[src/rtl/alu_rr_arbiter_if.sv]
// ============================================================================
// Module   : alu_rr_arbiter_if
// Purpose  : Requester and response channel bundle for alu_rr_arbiter.
// Revision : 1.0 - initial release
// ============================================================================
`default_nettype none

interface alu_rr_arbiter_if #(
  parameter int NREQ = 4
);
  localparam int IDW = $clog2(NREQ);

  logic [NREQ-1:0]   req_valid;
  logic [NREQ-1:0]   req_ready;
  logic [NREQ*4-1:0] req_a;
  logic [NREQ*4-1:0] req_b;
  logic [NREQ*2-1:0] req_f;

  logic              rsp_valid;
  logic              rsp_ready;
  logic [IDW-1:0]    rsp_id;
  logic [3:0]        rsp_y;
  logic              rsp_zero;
  logic              rsp_carry;
  logic              rsp_ovf;
  logic              rsp_neg;

  modport master (
    output req_valid, req_a, req_b, req_f, rsp_ready,
    input  req_ready, rsp_valid, rsp_id, rsp_y, rsp_zero, rsp_carry, rsp_ovf, rsp_neg
  );

  modport slave (
    input  req_valid, req_a, req_b, req_f, rsp_ready,
    output req_ready, rsp_valid, rsp_id, rsp_y, rsp_zero, rsp_carry, rsp_ovf, rsp_neg
  );
endinterface

`default_nettype wire

[src/rtl/alu_rr_arbiter.sv]
// ============================================================================
// Module   : alu_rr_arbiter
// Purpose  : Round-robin arbiter sharing one 4-bit ALU among NREQ requesters.
//            Define ARB_FIXED_PRIO_EN for lowest-index-wins arbitration.
// Revision : 1.0 - initial release
// ============================================================================
`default_nettype none

module alu_rr_arbiter #(
  parameter int NREQ = 4
) (
  input  logic                  clk,
  input  logic                  rst_n,
  alu_rr_arbiter_if.slave       bus
);
  localparam int IDW = $clog2(NREQ);

  localparam logic [1:0] c_op_add = 2'b00;
  localparam logic [1:0] c_op_sub = 2'b01;
  localparam logic [1:0] c_op_and = 2'b10;

  typedef enum logic [1:0] {
    IDLE = 2'd0,
    EXEC = 2'd1,
    RESP = 2'd2
  } state_e;

  state_e         state_q, state_d;
  logic           rsp_valid_d, rsp_valid_q;
  logic [3:0]     a_q, b_q;
  logic [1:0]     f_q;
  logic [IDW-1:0] id_q;
  logic [IDW-1:0] rsp_id_q;
  logic [3:0]     rsp_y_q;
  logic           rsp_zero_q, rsp_carry_q, rsp_ovf_q, rsp_neg_q;

  logic [IDW-1:0] grant_idx;
  logic           grant_any;
  logic           can_grant;
  logic           accept;

  // ---------------------------------------------------------------- grant
`ifdef ARB_FIXED_PRIO_EN
  always_comb begin
    grant_idx = '0;
    grant_any = 1'b0;
    for (int i = NREQ - 1; i >= 0; i--) begin
      if (bus.req_valid[i]) begin
        grant_idx = IDW'(i);
        grant_any = 1'b1;
      end
    end
  end
`else
  logic [IDW-1:0] last_q;

  // Search starts just after the last winner so every requester gets a turn.
  always_comb begin
    grant_idx = '0;
    grant_any = 1'b0;
    for (int k = 1; k <= NREQ; k++) begin
      if (!grant_any && bus.req_valid[(int'(last_q) + k) % NREQ]) begin
        grant_idx = IDW'((int'(last_q) + k) % NREQ);
        grant_any = 1'b1;
      end
    end
  end

  always_ff @(posedge clk or negedge rst_n) begin
    if (!rst_n) begin
      last_q <= IDW'(NREQ - 1);
    end else if (accept) begin
      last_q <= grant_idx;
    end
  end
`endif

  assign can_grant     = (state_q == IDLE) || ((state_q == RESP) && bus.rsp_ready);
  assign accept        = rst_n && grant_any && can_grant;
  assign bus.req_ready = accept ? ({{(NREQ-1){1'b0}}, 1'b1} << grant_idx) : '0;

  // ---------------------------------------------------------------- ALU
  logic [3:0] alu_b;
  logic [4:0] alu_sum;
  logic [3:0] alu_y;
  logic       alu_carry, alu_ovf;

  // Subtract as A + ~B + 1 so carry-out reads as "no borrow".
  assign alu_b   = (f_q == c_op_sub) ? ~b_q : b_q;
  assign alu_sum = {1'b0, a_q} + {1'b0, alu_b} + {4'b0000, (f_q == c_op_sub)};

  always_comb begin
    alu_y     = alu_sum[3:0];
    alu_carry = 1'b0;
    alu_ovf   = 1'b0;
    case (f_q)
      c_op_add, c_op_sub: begin
        alu_carry = alu_sum[4];
        alu_ovf   = (a_q[3] == alu_b[3]) && (alu_sum[3] != a_q[3]);
      end
      c_op_and: alu_y = a_q & b_q;
      default:  alu_y = a_q | b_q;
    endcase
  end

  // ---------------------------------------------------------------- FSM
  always_comb begin
    state_d     = state_q;
    rsp_valid_d = rsp_valid_q;
    case (state_q)
      IDLE: begin
        if (accept) state_d = EXEC;
      end
      EXEC: begin
        state_d     = RESP;
        rsp_valid_d = 1'b1;
      end
      RESP: begin
        if (bus.rsp_ready) begin
          rsp_valid_d = 1'b0;
          state_d     = accept ? EXEC : IDLE;
        end
      end
      default: begin
        state_d     = IDLE;
        rsp_valid_d = 1'b0;
      end
    endcase
  end

  always_ff @(posedge clk or negedge rst_n) begin
    if (!rst_n) begin
      state_q     <= IDLE;
      rsp_valid_q <= 1'b0;
    end else begin
      state_q     <= state_d;
      rsp_valid_q <= rsp_valid_d;
    end
  end

  always_ff @(posedge clk or negedge rst_n) begin
    if (!rst_n) begin
      a_q  <= '0;
      b_q  <= '0;
      f_q  <= '0;
      id_q <= '0;
    end else if (accept) begin
      a_q  <= bus.req_a[4*int'(grant_idx) +: 4];
      b_q  <= bus.req_b[4*int'(grant_idx) +: 4];
      f_q  <= bus.req_f[2*int'(grant_idx) +: 2];
      id_q <= grant_idx;
    end
  end

  // Response fields load only in EXEC, so they stay frozen while RESP stalls.
  always_ff @(posedge clk or negedge rst_n) begin
    if (!rst_n) begin
      rsp_id_q    <= '0;
      rsp_y_q     <= '0;
      rsp_zero_q  <= 1'b0;
      rsp_carry_q <= 1'b0;
      rsp_ovf_q   <= 1'b0;
      rsp_neg_q   <= 1'b0;
    end else if (state_q == EXEC) begin
      rsp_id_q    <= id_q;
      rsp_y_q     <= alu_y;
      rsp_zero_q  <= (alu_y == 4'd0);
      rsp_carry_q <= alu_carry;
      rsp_ovf_q   <= alu_ovf;
      rsp_neg_q   <= alu_y[3];
    end
  end

  assign bus.rsp_valid = rsp_valid_q;
  assign bus.rsp_id    = rsp_id_q;
  assign bus.rsp_y     = rsp_y_q;
  assign bus.rsp_zero  = rsp_zero_q;
  assign bus.rsp_carry = rsp_carry_q;
  assign bus.rsp_ovf   = rsp_ovf_q;
  assign bus.rsp_neg   = rsp_neg_q;

endmodule

`default_nettype wire
[src/flat_wrapper.sv]
// flat-port wrapper written by rule: the top's interface ports become plain ports
module alu_rr_arbiter_flat 
#(
  parameter int NREQ = 4
)
  (clk, rst_n, bus_req_valid, bus_req_a, bus_req_b, bus_req_f, bus_rsp_ready, bus_req_ready, bus_rsp_valid, bus_rsp_id, bus_rsp_y, bus_rsp_zero, bus_rsp_carry, bus_rsp_ovf, bus_rsp_neg);
  alu_rr_arbiter_if #(.NREQ(NREQ)) bus_i ();
  input  logic clk;
  input  logic rst_n;
  input wire logic [$bits(bus_i.req_valid)-1:0] bus_req_valid;
  input wire logic [$bits(bus_i.req_a)-1:0] bus_req_a;
  input wire logic [$bits(bus_i.req_b)-1:0] bus_req_b;
  input wire logic [$bits(bus_i.req_f)-1:0] bus_req_f;
  input wire logic [$bits(bus_i.rsp_ready)-1:0] bus_rsp_ready;
  output wire logic [$bits(bus_i.req_ready)-1:0] bus_req_ready;
  output wire logic [$bits(bus_i.rsp_valid)-1:0] bus_rsp_valid;
  output wire logic [$bits(bus_i.rsp_id)-1:0] bus_rsp_id;
  output wire logic [$bits(bus_i.rsp_y)-1:0] bus_rsp_y;
  output wire logic [$bits(bus_i.rsp_zero)-1:0] bus_rsp_zero;
  output wire logic [$bits(bus_i.rsp_carry)-1:0] bus_rsp_carry;
  output wire logic [$bits(bus_i.rsp_ovf)-1:0] bus_rsp_ovf;
  output wire logic [$bits(bus_i.rsp_neg)-1:0] bus_rsp_neg;
  assign bus_i.req_valid = bus_req_valid;
  assign bus_i.req_a = bus_req_a;
  assign bus_i.req_b = bus_req_b;
  assign bus_i.req_f = bus_req_f;
  assign bus_i.rsp_ready = bus_rsp_ready;
  assign bus_req_ready = bus_i.req_ready;
  assign bus_rsp_valid = bus_i.rsp_valid;
  assign bus_rsp_id = bus_i.rsp_id;
  assign bus_rsp_y = bus_i.rsp_y;
  assign bus_rsp_zero = bus_i.rsp_zero;
  assign bus_rsp_carry = bus_i.rsp_carry;
  assign bus_rsp_ovf = bus_i.rsp_ovf;
  assign bus_rsp_neg = bus_i.rsp_neg;
  alu_rr_arbiter #(.NREQ(NREQ)) u_core (.clk(clk), .rst_n(rst_n), .bus(bus_i));
endmodule
[config.mk]
export PLATFORM = asap7
export DESIGN_NAME = alu_rr_arbiter_flat
export DESIGN_NICKNAME = d
export VERILOG_FILES = /design/src/rtl/alu_rr_arbiter_if.sv /design/src/rtl/alu_rr_arbiter.sv /design/src/flat_wrapper.sv
export SDC_FILE = /design/constraint.sdc
export NUM_CORES = 1
export LEC_CHECK = 0
export ABC_AREA = 1
export ABC_CLOCK_PERIOD_IN_PS = 390
export BUFFER_PORTS_ARGS = -buffer_cell BUFx2_ASAP7_75t_R
export CAP_MARGIN = 5
export CORE_MARGIN = 1
export CORE_UTILIZATION = 32
export CORNER = TC
export CTS_BUF_LIST = BUFx4_ASAP7_75t_R
export CTS_CLUSTER_SIZE = 8
export DETAILED_ROUTE_END_ITERATION = 8
export GPL_ROUTABILITY_DRIVEN = 0
export GPL_TIMING_DRIVEN = 0
export HOLD_SLACK_MARGIN = 8.0
export PLACE_DENSITY_LB_ADDON = 0.12
export SYNTH_ARGS = -nofsm -noshare
export SYNTH_HDL_FRONTEND = slang
export SYNTH_SLANG_ARGS = --single-unit
[constraint.sdc]
# times in ps, capacitances in fF
create_clock -name clk -period 390 [get_ports clk]
set_clock_uncertainty 20 [all_clocks]
set_input_delay 39 -clock clk [delete_from_list [all_inputs] [get_ports clk]]
set_output_delay 39 -clock clk [all_outputs]
set_load 2 [all_outputs]
# Word level (Yosys, flattened, before mapping)
# Index checks and enable logic that the tools add are counted.
dict set report word_totals {
  register_bits 27
  in_bits 47
  out_inout_bits 15
  elab_cells 95
}
dict set report classes {
  n_addsub 6
  magnitude_cmp 4
  eq_ne 8
  shifts 4
  n_mux 31
  n_bitwise 8
  reduce_logical 21
}
# cell count
set op_table {}
lappend op_table {{$shiftx A16 B5 Y4} 2}
lappend op_table {{$lt A3 B4 Y1 const B} 4}
lappend op_table {{$mux W1} 16}
lappend op_table {{$mux W2} 6}
lappend op_table {{$reduce_or A2 Y1} 5}
lappend op_table {{$bmux W1 S2} 4}
lappend op_table {{$mux W4} 2}
lappend op_table {{$pmux W4 S2} 1}
lappend op_table {{$shiftx A8 B4 Y2} 1}
lappend op_table {{$logic_and A1 B1 Y1} 7}
lappend op_table {{$pmux W2 S3} 1}
lappend op_table {{$add A4 B4 Y5} 1}
lappend op_table {{$add A5 B1 Y5} 1}
lappend op_table {{$add A2 B1 Y2 const B} 2}
lappend op_table {{$add A2 B2 Y2 const B} 2}
lappend op_table {{$and A1 B1 Y1 const A} 4}
lappend op_table {{$and A4 B4 Y4} 1}
lappend op_table {{$eq A2 B1 Y1 const B} 2}
lappend op_table {{$eq A2 B2 Y1 const B} 2}
lappend op_table {{$logic_not A2 Y1} 2}
lappend op_table {{$logic_not A4 Y1} 1}
lappend op_table {{$not A4 Y4} 1}
lappend op_table {{$or A4 B4 Y4} 1}
lappend op_table {{$reduce_and A2 Y1} 2}
lappend op_table {{9 further kinds} 11}

# Logic depth before layout (Yosys ltp)
# Gate-level depths: netlist (run 1).
dict set report depth {
  ltp_word 21
  depth_mapped 14
  depth_no_buf 12
}

# Worst setup path before layout (run 1)
# OpenSTA, ideal clock, no wires.
dict set report synth_timing {
  path_type {register to register}
  from {reg u_core.f_q[0]}
  to {reg u_core.rsp_zero_q (netlist: u_core.bus.rsp_zero)}
  t_arrival_ps 350.4
  t_required_ps 341.6
  slack_ps -8.8
  path_stages_with_launch 13
  n_path_buf 1
  cell_sequence {DFFASRHQNx1 > INVx1 > NAND2x1 > XOR2x2 > NOR2x1 > AOI21x1 > AO21x1 > BUFx2 > FAx1 > AOI21x1 > OA211x2 > NAND3x1 > OAI22x1}
}
dict set report synth_between {
  elab_chain_len 6
  elab_cells_between_ends 9
}
# item line_no
set synth_lines {}
lappend synth_lines {{from (decl)} alu_rr_arbiter.sv:31} ;# logic [1:0] f_q;
lappend synth_lines {{from (signal assigned)} alu_rr_arbiter.sv:150} ;# f_q <= bus.req_f[2*int'(grant_idx) +: 2];
lappend synth_lines {{$eq A2 B1 Y1} {alu_rr_arbiter.sv:89, alu_rr_arbiter.sv:90, alu_rr_arbiter.sv:96}}
lappend synth_lines {{$mux W4} alu_rr_arbiter.sv:89} ;# assign alu_b = (f_q == c_op_sub) ? ~b_q : b_q;
lappend synth_lines {{$add A4 B4 Y5} alu_rr_arbiter.sv:90} ;# assign alu_sum = {1'b0, a_q} + {1'b0, alu_b} + {4'b0000, (f_q == c_op_sub)};
lappend synth_lines {{$add A5 B1 Y5} alu_rr_arbiter.sv:90}
lappend synth_lines {{$pmux W4 S2 (*)} alu_rr_arbiter.sv:96} ;# case (f_q)
lappend synth_lines {{$logic_not A4 Y1 (*)} alu_rr_arbiter.sv:167} ;# rsp_zero_q <= (alu_y == 4'd0);
lappend synth_lines {{to (signal assigned)} alu_rr_arbiter.sv:167}
lappend synth_lines {{to (decl)} alu_rr_arbiter.sv:35} ;# logic rsp_zero_q, rsp_carry_q, rsp_ovf_q, rsp_neg_q;
# Every way passes the cells marked *; elsewhere a longest branch is shown, timed or not.
# A chain may end at the register's enable or synchronous reset.

# Final worst setup path (run 1)
dict set report layout_timing {
  from {reg u_core.last_q[0]}
  to {out bus_req_ready[0]}
}
dict set report layout_between {
  elab_chain_len 17
  elab_cells_between_ends 34
}
# item line_no
set layout_lines {}
lappend layout_lines {{from (decl)} alu_rr_arbiter.sv:55} ;# logic [IDW-1:0] last_q;
lappend layout_lines {{from (signal assigned)} alu_rr_arbiter.sv:71} ;# last_q <= IDW'(NREQ - 1);
lappend layout_lines {{from (signal assigned)} alu_rr_arbiter.sv:73} ;# last_q <= grant_idx;
lappend layout_lines {{$add A2 B1 Y2} {alu_rr_arbiter.sv:62, alu_rr_arbiter.sv:63}}
lappend layout_lines {{$bmux W1 S2} alu_rr_arbiter.sv:62} ;# if (!grant_any && bus.req_valid[(int'(last_q) + k) % NREQ]) begin
lappend layout_lines {{$mux W1 (not written as such) (2 in series)} alu_rr_arbiter.sv:62}
lappend layout_lines {{$mux W1} alu_rr_arbiter.sv:62}
lappend layout_lines {{$logic_not A1 Y1} alu_rr_arbiter.sv:62}
lappend layout_lines {{$logic_and A1 B1 Y1} alu_rr_arbiter.sv:62}
lappend layout_lines {{$mux W1} alu_rr_arbiter.sv:62}
lappend layout_lines {{$logic_not A1 Y1} alu_rr_arbiter.sv:62}
lappend layout_lines {{$logic_and A1 B1 Y1} alu_rr_arbiter.sv:62}
lappend layout_lines {{$mux W1} alu_rr_arbiter.sv:62}
lappend layout_lines {{$logic_not A1 Y1} alu_rr_arbiter.sv:62}
lappend layout_lines {{$logic_and A1 B1 Y1} alu_rr_arbiter.sv:62}
lappend layout_lines {{$mux W1} alu_rr_arbiter.sv:62}
lappend layout_lines {{$logic_and A1 B1 Y1 (2 in series)} alu_rr_arbiter.sv:79} ;# assign accept = rst_n && grant_any && can_grant;
lappend layout_lines {{$mux W4 (*)} alu_rr_arbiter.sv:80} ;# assign bus.req_ready = accept ? ({{(NREQ-1){1'b0}}, 1'b1} << grant_idx) : '0;
lappend layout_lines {{to (decl)} flat_wrapper.sv:15} ;# output wire logic [$bits(bus_i.req_ready)-1:0] bus_req_ready;
# Every way passes the cells marked *; elsewhere a longest branch is shown, timed or not. The select of a mux whose other input is x is not followed.

==> results of run 1 <==
-- worst max path at each step --
stage	to
2_1_floorplan	u_core.bus.rsp_zero
3_3_place_gp	bus_req_ready[0]
3_5_place_dp	bus_req_ready[0]
4_1_cts	bus_req_ready[3]
5_1_grt	bus_req_ready[0]
6_report	bus_req_ready[0]
-- cells by family after synthesis --
kind of cell    count (synthesis)
other cells                     1
buf+inv                        65
xor+xnor                        7
simple gates                  114
compound gates                 86
flops                          26
fa+ha+maj                       2
-- synthesized netlist by cell type, types with 2 or more instances --
| master | count | area [µm²] |
|---|---|---|
| BUFx3_ASAP7_75t_R | 5 | 0.437 |
| AOI21x1_ASAP7_75t_R | 40 | 4.67 |
| AND2x2_ASAP7_75t_R | 7 | 0.612 |
| NOR2x2_ASAP7_75t_R | 5 | 0.729 |
| OR3x1_ASAP7_75t_R | 2 | 0.175 |
| NAND2x2_ASAP7_75t_R | 14 | 2.04 |
| XOR2x2_ASAP7_75t_R | 5 | 0.802 |
| BUFx2_ASAP7_75t_R | 5 | 0.365 |
| INVx1_ASAP7_75t_R | 48 | 2.10 |
| NAND2x1_ASAP7_75t_R | 21 | 1.84 |
| BUFx12f_ASAP7_75t_R | 2 | 0.525 |
| OAI21x1_ASAP7_75t_R | 11 | 1.28 |
| NAND3x1_ASAP7_75t_R | 9 | 1.44 |
| OA21x2_ASAP7_75t_R | 2 | 0.204 |
| DFFASRHQNx1_ASAP7_75t_R | 26 | 9.86 |
| AND3x1_ASAP7_75t_R | 7 | 0.612 |
| AO21x1_ASAP7_75t_R | 25 | 2.19 |
| OR2x2_ASAP7_75t_R | 2 | 0.175 |
| NOR3x1_ASAP7_75t_R | 8 | 1.28 |
| NOR2x1_ASAP7_75t_R | 39 | 3.41 |
| OA211x2_ASAP7_75t_R | 4 | 0.467 |
| INVx2_ASAP7_75t_R | 2 | 0.117 |
| FAx1_ASAP7_75t_R | 2 | 0.408 |
-- power breakdown --
group / switching, mW / leakage [nW] / internal (mW) / total [mW]
logic: 0.511 / 32.7 / 0.406 / 0.917
clock network: 0.0256 / 0.435 / 0.0152 / 0.0407
registers: 0.0244 / 4.42 / 0.129 / 0.154
total: 0.561 / 37.5 / 0.551 / 1.11
-- per-layer routing --
layer  wire length, µm  share of wire [%]
M5                  36                4.4
M2                 325                 40
M6                   0                  0
M3                 408                 50
M4                  43                5.3
M7                   0                  0
-- critical path: stages, from the launching register on --
cell                     delay [ps]
DFFASRHQNx1_ASAP7_75t_R          65
BUFx12_ASAP7_75t_R               34
BUFx12f_ASAP7_75t_R              20
OR2x2_ASAP7_75t_R                25
NAND2x2_ASAP7_75t_R              15
NAND2x2_ASAP7_75t_R              14
NAND2x2_ASAP7_75t_R              14
NOR2x2_ASAP7_75t_R               20
NAND2x2_ASAP7_75t_R              17
NAND2x2_ASAP7_75t_R              12
BUFx6f_ASAP7_75t_R               20
INVx3_ASAP7_75t_R                 7
AND3x1_ASAP7_75t_R               23
BUFx3_ASAP7_75t_R                19
-- repair_timing --
| action | in CTS | in global routing |
|---|---|---|
| endpoints found under the hold margin | 37 | 1 |
| pin swaps | 17 | 21 |
| gates cloned | 0 | 1 |
| setup buffers | 19 | 16 |
| endpoints found under the setup margin | 14 | 14 |
| hold buffers | 42 | 1 |
| resized for setup | 17 | 12 |
-- metrics by stage --
step           hold WS (ps)  power, mW  area [µm²]  TNS, ps
2_1_floorplan         -7.67      0.848        38.3        0
3_3_place_gp           38.4      0.941        45.0     -223
3_5_place_dp           38.6      0.946        45.0     -218
4_1_cts                8.23       1.08        50.6     -145
5_1_grt                9.41       1.17        52.3     -211
6_report               7.70       1.11        52.3     -121
-- layout by cell type (no fill, tap or decap), drive strengths merged --
cell / instances
OR3: 2
XOR2: 5
OAI21: 11
OA21: 2
AOI211: 1
AO22: 1
FA: 2
OAI22: 1
NOR3: 8
AND2: 7
AOI221: 1
AND3: 7
TIEHI: 26
BUF: 153
AOI21: 40
INV: 52
OA211: 4
OR2: 2
NAND3: 9
XNOR2: 2
AO21: 25
NAND2: 35
DFFASRHQN: 26
NOR2: 44
-- final cells by class --
cell class / count / area share (%)
Tie cell: 26 / 2.17
Clock buffer: 3 / 0.585
Sequential cell: 26 / 18.8
Tap cell: 78 / 4.35
Buffer: 12 / 3.23
Multi-Input combinational cell: 209 / 45.5
Timing Repair Buffer: 138 / 20.7
Inverter: 51 / 4.49
Clock inverter: 1 / 0.139
-- flip-flops by register name (all words and copies together) (netlist names) --
register              flops
u_core.a_q                4
u_core.bus.rsp_valid      1
u_core.f_q                2
u_core.id_q               2
u_core.state_q            2
u_core.bus.rsp_neg        1
u_core.last_q             2
u_core.bus.rsp_ovf        1
u_core.bus.rsp_zero       1
u_core.b_q                4
u_core.bus.rsp_id         2
u_core.bus.rsp_carry      1
u_core.bus.rsp_y          3
==> results.txt, run 1 <==
The run finished, with violations left. The final reports fail on setup timing. Along the worst hold path, the cell count comes to 5. Across the VDD grid, the largest voltage drop is 5.97 mV. In this run the remaining antenna-violating nets after routing total 0.

The run gives 668 as the layout filler cell count. The tools report the arrival time of data at the critical path endpoint as 364 ps. In this run, CTS created clock tree buffers numbering 3. The startpoint identified for the worst hold timing path is bus_req_b[14].

From synthesis to final layout, the design area changed by 40.9%. In the routed design, unresolved DRC markers number 0. Of the total synthesized cell area, the portion taken by full adders, half adders and majority gates is 1.10%. By area, the combinational part of the netlist is dominated by simple AND/OR/NAND/NOR gates. The clock transition at the registers of the reported paths was 29 ps; the number of nets in the final layout was 516.

In this run, synthesis produced a sequential element count of 26. After detailed routing, the average wire length per cell comes to 1.49 µm. For this run, the number of standard cells in the final layout without fillers is 544.

The global routing usage on M2 came out at 14.0%. The per-instance average area after synthesis came out at 0.123 µm². The die width works out to 12.8 µm.

Across all register-to-register paths, the minimum setup slack is 7 ps. The initial core utilization is 33.0%. The startpoint identified for the worst register-to-register timing path is u_core.last_q[0]. The utilization of the core after routing was 46.5%; the final hold violation count was 0.

Relative slew slack: 65.8%. Buffers placed on the I/O ports in this run total 61. In the synthesized netlist the dominant register cell turns out to be DFFASRHQNx1_ASAP7_75t_R.

In the finished design, the share of the clock period the worst path needs comes to 108%. Summing the areas of all xor and xnor instances in the mapped netlist gives 3.06% of the synthesized area. The longest clock path from root to sink contains 2 buffers. The worst setup path is captured at an output pin. The time the worst path needs with I/O delays and setup came out at 423 ps. Entering global routing, the biggest net connects 25 pins.

The depth of the most critical reg-to-reg path was 14. Summing the areas of all compound-gate instances in the mapped netlist gives 25.5% of the synthesized area. The sequential standard cell area came out at 9.86 µm². Fraction of synthesis flops using an asynchronous set or reset pin: 100%.

The worst setup path is launched from a flip-flop. Setup violations remaining at the end of the flow were counted as 4. The critical path starts at u_core.last_q[0]. In this run the static leakage power is 37.5 nW. The remaining global-route overflow came out at 0.

For the number of max-slew violations in the final report, the log shows 0. The die footprint was 163 µm². The run gives 1.34 mm as the wire length of the first global-routing pass.

The endpoint identified for the worst register-to-register timing path is u_core.f_q[0]. Detailed placement finished with a half-perimeter wire length of 612 µm. The detail-routed via count per cell is 5.53. For this run, global-route usage on M4 was measured as 1.36%. In the final layout, the multi-input gates occupy 23.8 µm². The floorplan step set the die height to 12.8 µm.

For the area of the core, the log shows 113 µm². The end point of the most critical hold path is u_core.b_q[2]. The routed design has 813 µm of wire. Setup repair after global routing could not meet its margin everywhere. TritonCTS built the clock tree. The tools report the total via count after detailed routing as 3010.

The tools report the library cell used as clock root buffer as BUFx4_ASAP7_75t_R. 62 I/O pins were placed. Along the worst path, the maximum fanout reaches 7. In the global route stage, M3 resource usage came out at 12.7%. In this run, distinct cell masters in the synthesized netlist total 33. The maximum clock frequency is 2.36 GHz, and the area share of and/or/nand/nor cells after synthesis is 33.2%. Counting every sink on the clock net gives 26.

The total power density per cell area is 21300 nW/µm². The number of placed instances, taps included, is 465. The critical path is of the reg2out type. The count of synthesis-stage warnings from yosys came out at 1. For the number of levels the H-tree was split into, the log shows 1. Required arrival time at the worst endpoint: 331 ps.

Busiest metal layer after global routing: M2. Count of antenna diodes in the layout: 0. The global-route usage over all layers was 6.17%; the number of max-cap violations was 0. The fraction of final layout cells sized beyond drive strength 1 came out at 44.2%. The via count of the first global-routing pass was 2996. The worst hold path belongs to the class in2reg. Prior to clock tree synthesis, the placed netlist has a worst setup slack of -34.6 ps.

The tools report the sequential fraction of the synthesis area as 26.6%. The actual slew at the worst max-slew pin is 109 ps, and the area of the mapped netlist is 37.1 µm². The clock reaches the later pin of the worst-skew pair after 55 ps. The logs give -32.8 ps for the setup slack after layout and 301 for the number of instances in the synthesized netlist. The detailed router finished its first iteration with 31 violations. Number of iterations in the first detailed-routing pass: 2. The initialized floorplan defines 39 standard-cell rows.
Power figures use the tool's default switching activity.
==> run 2, diff against run 1 <==
--- a/config.mk
+++ b/config.mk
@@ -6,11 +6,11 @@
 export NUM_CORES = 1
 export LEC_CHECK = 0
 export ABC_AREA = 1
-export ABC_CLOCK_PERIOD_IN_PS = 390
+export ABC_CLOCK_PERIOD_IN_PS = 360
 export BUFFER_PORTS_ARGS = -buffer_cell BUFx2_ASAP7_75t_R
 export CAP_MARGIN = 5
 export CORE_MARGIN = 1
-export CORE_UTILIZATION = 32
+export CORE_UTILIZATION = 50
 export CORNER = TC
 export CTS_BUF_LIST = BUFx4_ASAP7_75t_R
 export CTS_CLUSTER_SIZE = 8
==> constraint.sdc (replaced) <==
# times in ps, capacitances in fF
create_clock -name clk -period 360 [get_ports clk]
set_clock_uncertainty 20 [all_clocks]
set_input_delay 36 -clock clk [delete_from_list [all_inputs] [get_ports clk]]
set_output_delay 36 -clock clk [all_outputs]
set_load 2 [all_outputs]
==> run 2 against run 1 <==
  * The run still ends with setup timing unresolved
  * Final cell count down 1.8%
  * Non-clock buffer count up 6
  * Die area down 31%
  * Routed wire length down 5.9%
  * Via count up 0.80%
  * Final area up 2.2%
  * Register-to-register slack worse by 55 ps
  * Critical path depth down 2
  * Global-route usage up 2.4 points
  * Count of clock-buffer cells in the layout unchanged
  * Utilization up 28 points
  * First-iteration DRC count down 3.2%
==> results.txt, run 2 (same netlist as run 1, synthesis figures left out) <==
The checks that failed: setup timing. The tools report the maximum number of pins on one net before global-route repair as 25 (unchanged). The layer flagged by global routing as most heavily used is M3. The layout filler cell count was 369 (-45%). The cell with the most instances on the worst path was BUFx6f_ASAP7_75t_R. The fraction of final layout cells sized beyond drive strength 1 was 46.2% (+2.0 points); the final antenna-violating net count was 0 (unchanged).

Among cell families on the critical path, the largest total delay comes from buffers and inverters. The library cell used most frequently in the layout, excluding fill and tap cells, is BUFx2_ASAP7_75t_R. The total placed cells including tap cells is 449 (-3.4%), and the count of pins on the block boundary is 62 (unchanged).

The tools report the required arrival time at the worst endpoint as 304 ps (-27 ps). Largest fanout of any net on the critical path: 8 (+1). The detail-routed via count per cell was 5.68 (+2.7%).

Leaving out fill and tap cells, the most frequent cells in the layout are BUFx2_ASAP7_75t_R (106), INVx1_ASAP7_75t_R (43), AOI21x1_ASAP7_75t_R (40). The flow ran to the end, but the final reports show violations. The clock transition at the registers of the reported paths is 28 ps (-2 ps), and the number of max-cap violations is 0 (unchanged).

For the final hold violation count, the log shows 0 (unchanged). The die width works out to 10.6 µm (-17%). TritonCTS built the clock tree. The tools report the endpoint kind of the worst setup timing path as an output pin. For the count of standard-cell rows, the log shows 31 (-21%).

Setup repair after global routing could not meet its margin everywhere. The launch instance of the worst min-delay path was bus_req_b[2]. The critical path class was reg2out. The detailed-placement wirelength estimate is 549 µm (-10%), and the number of buffers added by the clock tree synthesis step is 3 (unchanged).

The actual slew at the worst max-slew pin was 107 ps (-2.74 ps). Number of I/O port buffers: 61 (unchanged). The count of antenna diodes in the layout is 0 (unchanged). The tools report the wire length on M2 as 251 µm (-23%). The run gives 0 (unchanged) as the remaining global-route overflow. The worst setup slack before clock tree synthesis is -44.2 ps (-9.56 ps), and the share of the clock period used by the worst path after layout is 117%. The tools report the endpoint of the worst register-to-register path as u_core.b_q[3]. The area growth from synthesis to layout is 44.1%.

In this run the clock root is driven by a BUFx4_ASAP7_75t_R. The run gives 2 (unchanged) as the maximum buffer depth of the clock tree. The tools report the M4 routed wirelength as 65 µm (+51%).

Die boundary height: 10.6 µm (-17%). The worst hold path terminates at u_core.b_q[2]. The relative slew slack came out at 66.7% (+0.86 points). The M4 track utilization from global routing was 2.69% (+1.3 points); the total via count after detailed routing was 3034 (+0.80%). The tools report the global-route usage over all layers as 8.62% (+2.4 points). After layout, the minimum clock period comes to 423 ps.

The tools report the sequential standard cell area as 9.86 µm² (unchanged). The final setup violation count is 14 (+10). For the global routing usage on M2, the log shows 16.8% (+2.9 points). The tools report the routed wire length on M3 as 415 µm (+1.7%). The count of cells along the worst hold path was 5 (unchanged). The run gives 19.4% (+6.8 points) as the M3 track utilization from global routing. The setup slack after layout is -62.7 ps (-29.9 ps).

The run gives 24.0 µm² (+1.0%) as the multi-input combinational cell area. The insertion delay to the later sink of the worst-skew pair was 54 ps (about the same). The worst setup path is launched from a flip-flop. The signal on the critical path passes through BUFx12 > BUFx6f > XOR2x2 > OAI21x1 > NAND2x2 > OAI21x1 > NOR2x2 > NOR2x2 > BUFx6f > AND3x4 > BUFx6f. The tools report the tightest hold margin as 13.9 ps (+6.22 ps). The run gives 0 (unchanged) as the number of max-slew violations in the final report. The detailed-route wire length per cell is 1.43 µm (-4.1%), and the number of nets in the final layout is 522 (+1.2%). The min-delay analysis places its worst path in the category in2reg. The logs give 765 µm (-5.9%) for the overall routed net length and 4 (+2) for the number of iterations in the first detailed-routing pass. The number of levels the H-tree was split into is 1 (unchanged), and the non-filler instance count after layout is 534 (-1.8%). The run gives 3041 (+1.5%) as the via count of the first global-routing pass.

DRC violation total after the first TritonRoute iteration: 30 (-3.2%). Start of the worst register-to-register path: u_core.last_q[0]. For this run, the top clock speed supported by timing is 2.37 GHz. Highest-delay cell along the critical path: DFFASRHQNx1_ASAP7_75t_R. Arrival time of data at the critical path endpoint: 367 ps (+3 ps). Setup slack of the most critical reg-to-reg path: -48 ps (-55 ps).

The initial core utilization is 51.7% (+19 points), and the die footprint is 113 µm² (-31%). The buffering stage count on the worst path with inverters included works out to 4 (-1). The number of design rule violations left after detail routing was 0 (unchanged).

The number of sinks handled by clock tree synthesis was 26 (unchanged); the delay of the slowest cell on the worst path was 65 ps (about the same). The area of the core is 71.9 µm² (-36%), and the wire length of the first global-routing pass is 1.28 mm (-4.7%). The depth of the most critical reg-to-reg path works out to 15 (+1).
run 2: cell types whose count changed in the layout (fill, tap and decap cells not counted), moves of 3 or more:
| cell | change |
|---|---|
| BUFx6f_ASAP7_75t_R | +9 |
| BUFx3_ASAP7_75t_R | -8 |
| INVx2_ASAP7_75t_R | +4 |
| BUFx2_ASAP7_75t_R | +3 |
| INVx1_ASAP7_75t_R | -3 |
run 2: per-layer routing:
metal	part of all wire [%]	up-vias
M4	8.5	33
M1	-	1267
M6	0	0
M7	0	-
M5	4.2	0
M3	54	132
M2	33	1602
run 2: stage by stage:
stage | setup TNS, ps | util [%] | area (µm²)
global placement | -428 | 62.4 | 44.8
finish | -609 | 74.4 | 53.5
detailed placement | -439 | 62.4 | 44.8
CTS | -461 | 72.5 | 52.1
floorplan | -70.3 | - | 38.6
global route | -792 | 74.4 | 53.5
run 2: layout make-up:
type	instances	area share [%]
clock buffer	3	0.573
tie	26	2.13
buffer	12	3.49
tap	62	3.38
inverter	51	4.44
clock inverter	1	0.136
sequential	26	18.4
timing repair buffer	144	22.5
multi-input combinational	209	45.0
run 2: timing repair:
action                     CTS  global route
pin swaps                   24            22
setup buffers               28             7
gates cloned                 2             0
resized for setup           35            16
hold buffers                47             0
setup endpoints to repair   18            18
hold endpoints to repair    37             0
run 2: worst max path at each step:
stage | startpoint | end | slack (ps) | cells after the start
final | u_core.last_q[0] | bus_req_ready[3] | -63 | 11
after global routing | u_core.last_q[0] | bus_req_ready[3] | -74 | 11
after CTS | u_core.last_q[0] | bus_req_ready[3] | -60 | 11
after detailed placement | u_core.last_q[0] | bus_req_ready[3] | -44 | 12
after global placement | u_core.last_q[0] | bus_req_ready[1] | -44 | 12
after floorplan | u_core.f_q[0] | u_core.bus.rsp_zero | -22 | 12
run 2: worst register-to-register path, stage by stage (launching register included):
cell and delay (ps):
DFFASRHQNx1_ASAP7_75t_R 65, BUFx12_ASAP7_75t_R 34, BUFx6f_ASAP7_75t_R 22, XOR2x2_ASAP7_75t_R 38, OAI21x1_ASAP7_75t_R 21, NAND2x2_ASAP7_75t_R 20
OAI21x1_ASAP7_75t_R 18, NOR2x2_ASAP7_75t_R 18, NOR2x2_ASAP7_75t_R 16, BUFx6f_ASAP7_75t_R 20, BUFx3_ASAP7_75t_R 18, BUFx6f_ASAP7_75t_R 18
BUFx12f_ASAP7_75t_R 19, AOI21x1_ASAP7_75t_R 16, NAND3x1_ASAP7_75t_R 15, NAND2x2_ASAP7_75t_R 14
Power of run 2 is not shown: default switching activity piles up to over one toggle a cycle in this logic, so the estimate is an artifact.
